===== src/rtl/elevator_display_pkg.sv =====
// Shared segment patterns and character codes for the elevator display scanner.
// Segment order is {g,f,e,d,c,b,a}; a 0 bit lights the segment (common anode).
package elevator_display_pkg;

  localparam logic [6:0] SEG_BLANK = 7'b1111111;
  localparam logic [6:0] SEG_H     = 7'b0001001;
  localparam logic [6:0] SEG_E     = 7'b0000110;
  localparam logic [6:0] SEG_DASH  = 7'b0111111;
  localparam logic [6:0] SEG_UP    = 7'b1111110;
  localparam logic [6:0] SEG_DOWN  = 7'b1110111;

  localparam logic [6:0] SEG_DIGIT [0:9] = '{
    7'b1000000, 7'b1111001, 7'b0100100, 7'b0110000, 7'b0011001,
    7'b0010010, 7'b0000010, 7'b1111000, 7'b0000000, 7'b0010000
  };

  // Character codes: the decimal digits occupy codes 0..9 so a floor
  // number can be cast straight into a code.
  typedef enum logic [3:0] {
    CH_0     = 4'd0,
    CH_1     = 4'd1,
    CH_2     = 4'd2,
    CH_3     = 4'd3,
    CH_4     = 4'd4,
    CH_5     = 4'd5,
    CH_6     = 4'd6,
    CH_7     = 4'd7,
    CH_8     = 4'd8,
    CH_9     = 4'd9,
    CH_H     = 4'd10,
    CH_E     = 4'd11,
    CH_DASH  = 4'd12,
    CH_UP    = 4'd13,
    CH_DOWN  = 4'd14,
    CH_BLANK = 4'd15
  } char_code_t;

endpackage


===== src/rtl/elevator_display_scan_seg7_char_decode.sv =====
// Combinational character-code to active-low seven-segment pattern decoder.
module seg7_char_decode
  import elevator_display_pkg::*;
(
  input  char_code_t  code,
  output logic [6:0]  seg
);

  // Map each character code to its segment pattern; unknown codes blank.
  always_comb begin
    seg = SEG_BLANK;
    case (code)
      CH_H:     seg = SEG_H;
      CH_E:     seg = SEG_E;
      CH_DASH:  seg = SEG_DASH;
      CH_UP:    seg = SEG_UP;
      CH_DOWN:  seg = SEG_DOWN;
      CH_BLANK: seg = SEG_BLANK;
      default: begin
        if (code <= CH_9) begin
          seg = SEG_DIGIT[code];
        end else begin
          seg = SEG_BLANK;
        end
      end
    endcase
  end

endmodule


===== src/rtl/elevator_display_scan.sv =====
// Time-multiplexed seven-segment scanner for the elevator display board.
// Digit 0 shows the floor ('E' if out of range, blinking 'H' while held),
// digit 1 the travel direction, remaining digits are blank but still scanned.
// Inputs are captured once per scan frame so no digit tears mid-frame.
module elevator_display_scan
  import elevator_display_pkg::*;
#(
  parameter int NUM_FLOORS   = 5,
  parameter int FLOOR_W      = 4,
  parameter int NUM_DIGITS   = 4,
  parameter int REFRESH_DIV  = 100000,
  parameter int BLINK_FRAMES = 25
) (
  input  logic                  clk,
  input  logic                  reset,
  input  logic [FLOOR_W-1:0]    floor,
  input  logic                  hold,
  input  logic                  dir_up,
  input  logic                  dir_down,
  output logic [6:0]            seg,
  output logic [NUM_DIGITS-1:0] an,
  output logic                  frame_tick
);

  localparam int RC_W = $clog2(REFRESH_DIV);
  localparam int DI_W = (NUM_DIGITS > 1) ? $clog2(NUM_DIGITS) : 1;
  localparam int BC_W = $clog2(BLINK_FRAMES + 1);

  logic [RC_W-1:0]    refresh_cnt_r;
  logic [DI_W-1:0]    digit_idx_r;
  logic [BC_W-1:0]    blink_cnt_r;
  logic               blink_off_r;
  logic [FLOOR_W-1:0] snap_floor_r;
  logic               snap_hold_r;
  logic               snap_up_r;
  logic               snap_down_r;

  logic               slot_end_s;
  logic               frame_end_s;
  char_code_t         char_s;
  logic [6:0]         glyph_s;

  // Slot and frame boundary detection from the scan counters.
  always_comb begin
    slot_end_s  = (refresh_cnt_r == RC_W'(REFRESH_DIV - 1));
    frame_end_s = slot_end_s && (digit_idx_r == DI_W'(NUM_DIGITS - 1));
  end

  // Refresh divider and digit index: one digit slot every REFRESH_DIV cycles.
  always_ff @(posedge clk) begin
    if (reset) begin
      refresh_cnt_r <= RC_W'(0);
      digit_idx_r   <= DI_W'(0);
    end else if (slot_end_s) begin
      refresh_cnt_r <= RC_W'(0);
      if (digit_idx_r == DI_W'(NUM_DIGITS - 1)) begin
        digit_idx_r <= DI_W'(0);
      end else begin
        digit_idx_r <= digit_idx_r + DI_W'(1);
      end
    end else begin
      refresh_cnt_r <= refresh_cnt_r + RC_W'(1);
    end
  end

  // Input snapshot, taken only on the last cycle of a frame.
  always_ff @(posedge clk) begin
    if (reset) begin
      snap_floor_r <= FLOOR_W'(0);
      snap_hold_r  <= 1'b0;
      snap_up_r    <= 1'b0;
      snap_down_r  <= 1'b0;
    end else if (frame_end_s) begin
      snap_floor_r <= floor;
      snap_hold_r  <= hold;
      snap_up_r    <= dir_up;
      snap_down_r  <= dir_down;
    end else begin
      snap_floor_r <= snap_floor_r;
      snap_hold_r  <= snap_hold_r;
      snap_up_r    <= snap_up_r;
      snap_down_r  <= snap_down_r;
    end
  end

  // Blink phase of the hold 'H', advanced once per frame. The boundary that
  // first captures hold only arms the counter, so every hold episode opens
  // with a full BLINK_FRAMES frames of 'H' before the first blank phase.
  always_ff @(posedge clk) begin
    if (reset) begin
      blink_cnt_r <= BC_W'(0);
      blink_off_r <= 1'b0;
    end else if (frame_end_s) begin
      if (!hold || !snap_hold_r) begin
        blink_cnt_r <= BC_W'(0);
        blink_off_r <= 1'b0;
      end else if (blink_cnt_r == BC_W'(BLINK_FRAMES - 1)) begin
        blink_cnt_r <= BC_W'(0);
        blink_off_r <= ~blink_off_r;
      end else begin
        blink_cnt_r <= blink_cnt_r + BC_W'(1);
      end
    end else begin
      blink_cnt_r <= blink_cnt_r;
      blink_off_r <= blink_off_r;
    end
  end

  // Character selection for the digit currently being scanned.
  always_comb begin
    char_s = CH_BLANK;
    if (digit_idx_r == DI_W'(0)) begin
      if (snap_hold_r) begin
        if (blink_off_r) begin
          char_s = CH_BLANK;
        end else begin
          char_s = CH_H;
        end
      end else if (snap_floor_r >= FLOOR_W'(NUM_FLOORS)) begin
        char_s = CH_E;
      end else begin
        char_s = char_code_t'(4'(snap_floor_r));
      end
    end else if (digit_idx_r == DI_W'(1)) begin
      case ({snap_up_r, snap_down_r})
        2'b10:   char_s = CH_UP;
        2'b01:   char_s = CH_DOWN;
        2'b11:   char_s = CH_E;
        default: char_s = CH_DASH;
      endcase
    end else begin
      char_s = CH_BLANK;
    end
  end

  seg7_char_decode u_decode (
    .code (char_s),
    .seg  (glyph_s)
  );

  // Registered display outputs and the frame pulse, one cycle behind the scan.
  always_ff @(posedge clk) begin
    if (reset) begin
      seg        <= SEG_BLANK;
      an         <= {NUM_DIGITS{1'b1}};
      frame_tick <= 1'b0;
    end else begin
      seg        <= glyph_s;
      an         <= ~(NUM_DIGITS'(1) << digit_idx_r);
      frame_tick <= frame_end_s;
    end
  end

endmodule


===== config.mk =====
export PLATFORM = ihp-sg13g2
export DESIGN_NAME = elevator_display_scan
export DESIGN_NICKNAME = d
export VERILOG_FILES = /design/src/rtl/elevator_display_pkg.sv /design/src/rtl/elevator_display_scan_seg7_char_decode.sv /design/src/rtl/elevator_display_scan.sv
export SDC_FILE = /design/constraint.sdc
export NUM_CORES = 1
export LEC_CHECK = 0
export ABC_CLOCK_PERIOD_IN_PS = 1870
export BUFFER_PORTS_ARGS = -buffer_cell sg13g2_buf_2
export CAP_MARGIN = 25
export CORE_MARGIN = 20
export CORE_UTILIZATION = 40
export DETAILED_ROUTE_END_ITERATION = 16
export SLEW_MARGIN = 20
export SYNTH_ARGS = -nofsm -noshare
export SYNTH_HDL_FRONTEND = slang
export SYNTH_SLANG_ARGS = --single-unit

===== constraint.sdc =====
create_clock -name clk -period 1.87 [get_ports clk]
set_input_delay 0.187 -clock clk [delete_from_list [all_inputs] [get_ports clk]]
set_output_delay 0.187 -clock clk [all_outputs]
set_load 0.02 [all_outputs]

## Yosys cells after proc, flatten, opt, wreduce, memory -nomap -nowiden

Memories as Yosys holds them, arrays and structs flattened.
Index checks and enable logic that the tools add are counted.

- Register bits: 44
- Bits in read-only memories: 112
- Bits in writable memories: 0
- Bits in latches: 0
- Memories: 1
- Logic and storage cells: 58

- Muxes and demuxes: 15
- Add/sub/neg operators: 3
- Shift-type cells: 1
- $mul: 0
- Divide/modulo/power cells: 0
- Reduce and logical (&&, ||, !) cells: 8
- Eq/ne operators: 13
- Magnitude comparators: 3
- Bitwise operators: 3

Memory list:

| name | words | width | read ports | clocked after Yosys merged registers in | wr ports | RTL line | RTL |
|---|---|---|---|---|---|---|---|
| (no name shown) | 16 | 7 | 1 | 0 | 0 | elevator_display_scan_seg7_char_decode.sv:21 | `seg = SEG_DIGIT[code];` |

Operator list:

| cell | number |
|---|---|
| $pmux 7 s6 | 1 |
| $eq 4x4->1 const B | 6 |
| $mux 7 | 3 |
| $add 17x1->17 const B | 1 |
| $eq 17x17->1 const B | 1 |
| $mux 4 | 4 |
| $mux 5 | 2 |
| $pmux 3 s3 | 1 |
| $eq 2x2->1 const B | 3 |
| $add 5x1->5 const B | 1 |
| $eq 5x5->1 const B | 1 |
| $ge 5x5->1 const B | 1 |
| $not 4->5 | 1 |
| $eq 2x1->1 const B | 2 |
| $ge 4x3->1 const B | 1 |
| $le 4x4->1 const B | 1 |
| $not 4->4 | 1 |
| $shl 1x2->4 const A | 1 |
| $mux 3 | 1 |
| $add 2x1->2 const B | 1 |
| $logic_not 1->1 | 2 |
| $logic_not 2->1 | 1 |
| $mux 1 | 2 |
| $mux 2 | 1 |
| other kinds (6) | 6 |

## Logic depth before layout (Yosys ltp)

- Word-level depth: 10
- Depth in mapped cells: 7

## By module

From an unflattened synthesis, not the netlist that was laid out.

- Cell total of the unflattened synthesis: 244
- Area, all modules: 4114.9 um^2

By module, submodules not included:

| module | seq. area each (um^2) | times used | area an instance (um^2) | cells an instance |
|---|---|---|---|---|
| elevator_display_scan | 2155.5 | 1 | 3781.2 | 212 |
| seg7_char_decode | 0.0 | 1 | 333.7 | 32 |

## Worst setup path after synthesis

No wires, ideal clock.

- Path type: register -> register
- Start: reg refresh_cnt_r[1]
- End: reg blink_cnt_r[4]
- Data required time: 1.744 ns
- Arrival time: 1.156 ns
- Clock period less this slack: 1.282 ns
- Stages on the path, launching flop included: 7
- Setup slack: 0.588 ns
- Buffers on the path: 1
- Path through: dfrbpq_1 > and4_1 > nand4_1 > or3_1 > buf_4 > o21ai_1 > a21oi_1

- Longest elaborated chain between the ends: 2

Ends and longest elaborated chain:

| element | RTL line | RTL |
|---|---|---|
| start, declared | elevator_display_scan.sv:29 | `logic [RC_W-1:0] refresh_cnt_r;` |
| start signal, assigned | elevator_display_scan.sv:62 | `refresh_cnt_r <= refresh_cnt_r + RC_W'(1);` |
| $eq 17x17->1 | elevator_display_scan.sv:45 | `slot_end_s = (refresh_cnt_r == RC_W'(REFRESH_DIV - 1));` |
| $logic_and 1x1->1 | elevator_display_scan.sv:46 | `frame_end_s = slot_end_s && (digit_idx_r == DI_W'(NUM_DIGITS - 1));` |
| end signal, assigned | elevator_display_scan.sv:101 | `blink_cnt_r <= blink_cnt_r + BC_W'(1);` |
| end signal, assigned | elevator_display_scan.sv:104 | `blink_cnt_r <= blink_cnt_r;` |
| end, declared | elevator_display_scan.sv:31 | `logic [BC_W-1:0] blink_cnt_r;` |

Every way passes these cells.
A chain may end at the register's enable or synchronous reset.

## Final worst setup path

- Start: reg refresh_cnt_r[1]
- End: reg refresh_cnt_r[14]

- Longest elaborated chain between the ends: 2
- Elaborated cells on any way between the ends: 3
- Classes of those cells: 1 x add/sub; 1 x eq/ne; 1 x reduce/logical

Ends and longest elaborated chain:

| element |
|---|
| branches (longest 2 deep; another with $add 17x1->17) |

Several ways; the timed one is not identified.

==> reports/qor.yml <==
status: "finished clean"
grtUsageTotal: 0.04414
hold_buffers: 0
first_pass_iters: 4
synth_area_leader_cell: "dfrbpq_1"
cts_buffer_depth: 2
yosys_most_used_dff: "dfrbpq_1"
initial_core_util: 0.4223
yosys_warnings: 1
yosysMostFrequentCell: "dfrbpq_1"
tns_ps: 0
final_layout_size_suffix_gt1_frac: 0.1026
detail_route.wl_per_cell_um: 19.07
regArea_um2: 2156
crit_start: "refresh_cnt_r[1]$_SDFF_PP0_"
worstSetupPathType: "flip-flop to flip-flop"
cts.sinks: 44
powerDensity_nw_per_um2: 371.5
min_period_over_period: 0.7760
netlist.area_leader.share: 0.5462
antenna_found_initial: 0
grt_remaining_overflow: 0
numCtsBuffers: 9
die-area_um2: 19410
final.min_clock_period_ps: 1451
crit_fanout: 8
post_cts_resize_count: 0
multi_input_area_um2: 1666
hold_start: "floor[2]"
antenna_left: 0
synth.distinct_cells: 31
drcViolationCount: 0
slew_violations: 0
h-tree-depth: 3
cp-start-kind: "flip-flop"
synth.area.top_cells: "dfrbpq_1, nand2_1, nor2_1"
p_total_mw: 1.703
p_leak_nw: 308.0
cap_violations: 0
drt_iter0_markers: 110
stdcell_area_um2: 4583
netlist_area_um2: 3946
setup_viol: 0
rsz0062_at_grt: "no"
gp_congestion: 0.4764
nets: 319
worstPathArrival_ps: 1560
io_pins: 21
finalClockSkew_ps: 4.668
io_buffers: 20
area_delta_synth_final_pct: 16.14
rr_startpoint: "refresh_cnt_r[1]$_SDFF_PP0_"
die_w_um: 139.3
viasPerCell: 5.362
postPlaceCellArea_um2: 4431
clk_latency_ps: 230
synth_common_cells: "dfrbpq_1, nand2_1, nor2_1, a21oi_1, o21ai_1"
tightest_slew_ps: 393.0
holdCritPathClass: "primary input to flip-flop"
fmax_ghz: 0.6891
fillers: 574
setup_slack_ps: 418.8
pre_cts_ws_ps: 408.7
grt_pass1_vias: 1659
core_area_um2: 9344
endpoint_kind: "flip-flop"
slew_headroom: 0.8432
dp_hpwl_mm: 4.568
syn_inst: 236
antennaDiodeCount: 0
required_ps: 1980
nWellTaps: 0
syn_area_per_cell_um2: 16.72
num_vias: 1673
synth-seq-cells: 44
ys_seq_area_frac: 0.5462
ir_worst_vdd_uv: 3074
cts_tree: "done"
hold_viol: 0
fp.dieH_um: 139.3
post-cts-setup-buffer-count: 0
clk_pin_slew_ps: 40
rows: 25
drt_wl_total_mm: 5.949
grt_start_max_net_pins: 9
cts-root-buf: "buf_4"
grt_pass1_wl_mm: 9.619
fanout_violations: 0
[kinds of logic (layout without fill, tap and decap cells)]
kind of cell / count (synthesis) / in the layout / synth area share
AO/OA/AOI/OAI: 38 / 38 / 0.09011
XOR/XNOR: 18 / 18 / 0.06621
buffers and inverters: 17 / 50 / 0.02989
flip-flops: 44 / 44 / 0.5462
multiplexers: 2 / 2 / 0.009195
other: 1 / 44 / 0.001839
AND/OR/NAND/NOR: 116 / 116 / 0.2566
[path summary, 6_finish.rpt]
kind | slack, ps | cells after the start | endpoint
setup / recovery | 420 | 6 | refresh_cnt_r[14]$_SDFF_PP0_
hold / removal | 130 | 3 | snap_floor_r[2]$_SDFFE_PP0P_
hold reg to reg | 320 | 2 | snap_down_r$_SDFFE_PP0P_
setup reg to reg | 420 | 6 | refresh_cnt_r[14]$_SDFF_PP0_
[flip-flops by register name, summed over array words and instances (netlist names)]
name and flops:
an 4, refresh_cnt_r 17, digit_idx_r 2, seg 7
blink_off_r 1, snap_up_r 1, snap_hold_r 1, blink_cnt_r 5
snap_floor_r 4, frame_tick 1, snap_down_r 1
[worst max-delay path, stage by stage (launching register included)]
cell and delay [ps]:
dfrbpq_1 230, and4_1 210, nand4_1 120, buf_1 150
o21ai_1 350, buf_2 220, nor2_1 60
[area by class of cell]
| type | instances | share of cell area |
|---|---|---|
| Inverter | 9 | 0.01069 |
| Multi-Input combinational cell | 174 | 0.3634 |
| Tie cell | 44 | 0.06968 |
| Clock inverter | 4 | 0.004751 |
| Clock buffer | 9 | 0.02850 |
| Sequential cell | 44 | 0.4703 |
| Timing Repair Buffer | 28 | 0.05265 |
[per-layer routing]
metal | routed length (um) | track usage | share of wire
Metal4 | 100 | 0 | 0.017
Metal3 | 2612 | 0.06975 | 0.44
Metal2 | 3237 | 0.1120 | 0.54
Metal5 | 0 | 0 | 0
[stage by stage]
stage          hold slack, ps  cells    util
2_1_floorplan           281.4    279       -
3_3_place_gp            301.0    299  0.4742
3_5_place_dp            312.8    299  0.4742
4_1_cts                 121.5    312  0.4905
5_1_grt                 119.8    312  0.4905
6_report                131.2    312  0.4905
[power breakdown]
| group | internal (mW) | total [mW] | switching (mW) |
|---|---|---|---|
| clock | 0.183 | 0.388 | 0.204 |
| combinational | 0.0145 | 0.0442 | 0.0296 |
| sequential | 1.27 | 1.27 | 0.00521 |
| total | 1.46 | 1.70 | 0.239 |
[layout by cell type (no fill, tap or decap), types with 8 or more instances in the layout]
cell | Yosys | routed
dfrbpq_1 | 44 | 44
tiehi | 1 | 44
nand2_1 | 35 | 35
nor2_1 | 31 | 31
a21oi_1 | 21 | 21
buf_2 | 2 | 21
o21ai_1 | 14 | 14
inv_1 | 9 | 13
xnor2_1 | 10 | 10
buf_4 | 1 | 9
nand3_1 | 8 | 8
xor2_1 | 8 | 8
No activity file was read; power rests on OpenSTA's default activity.
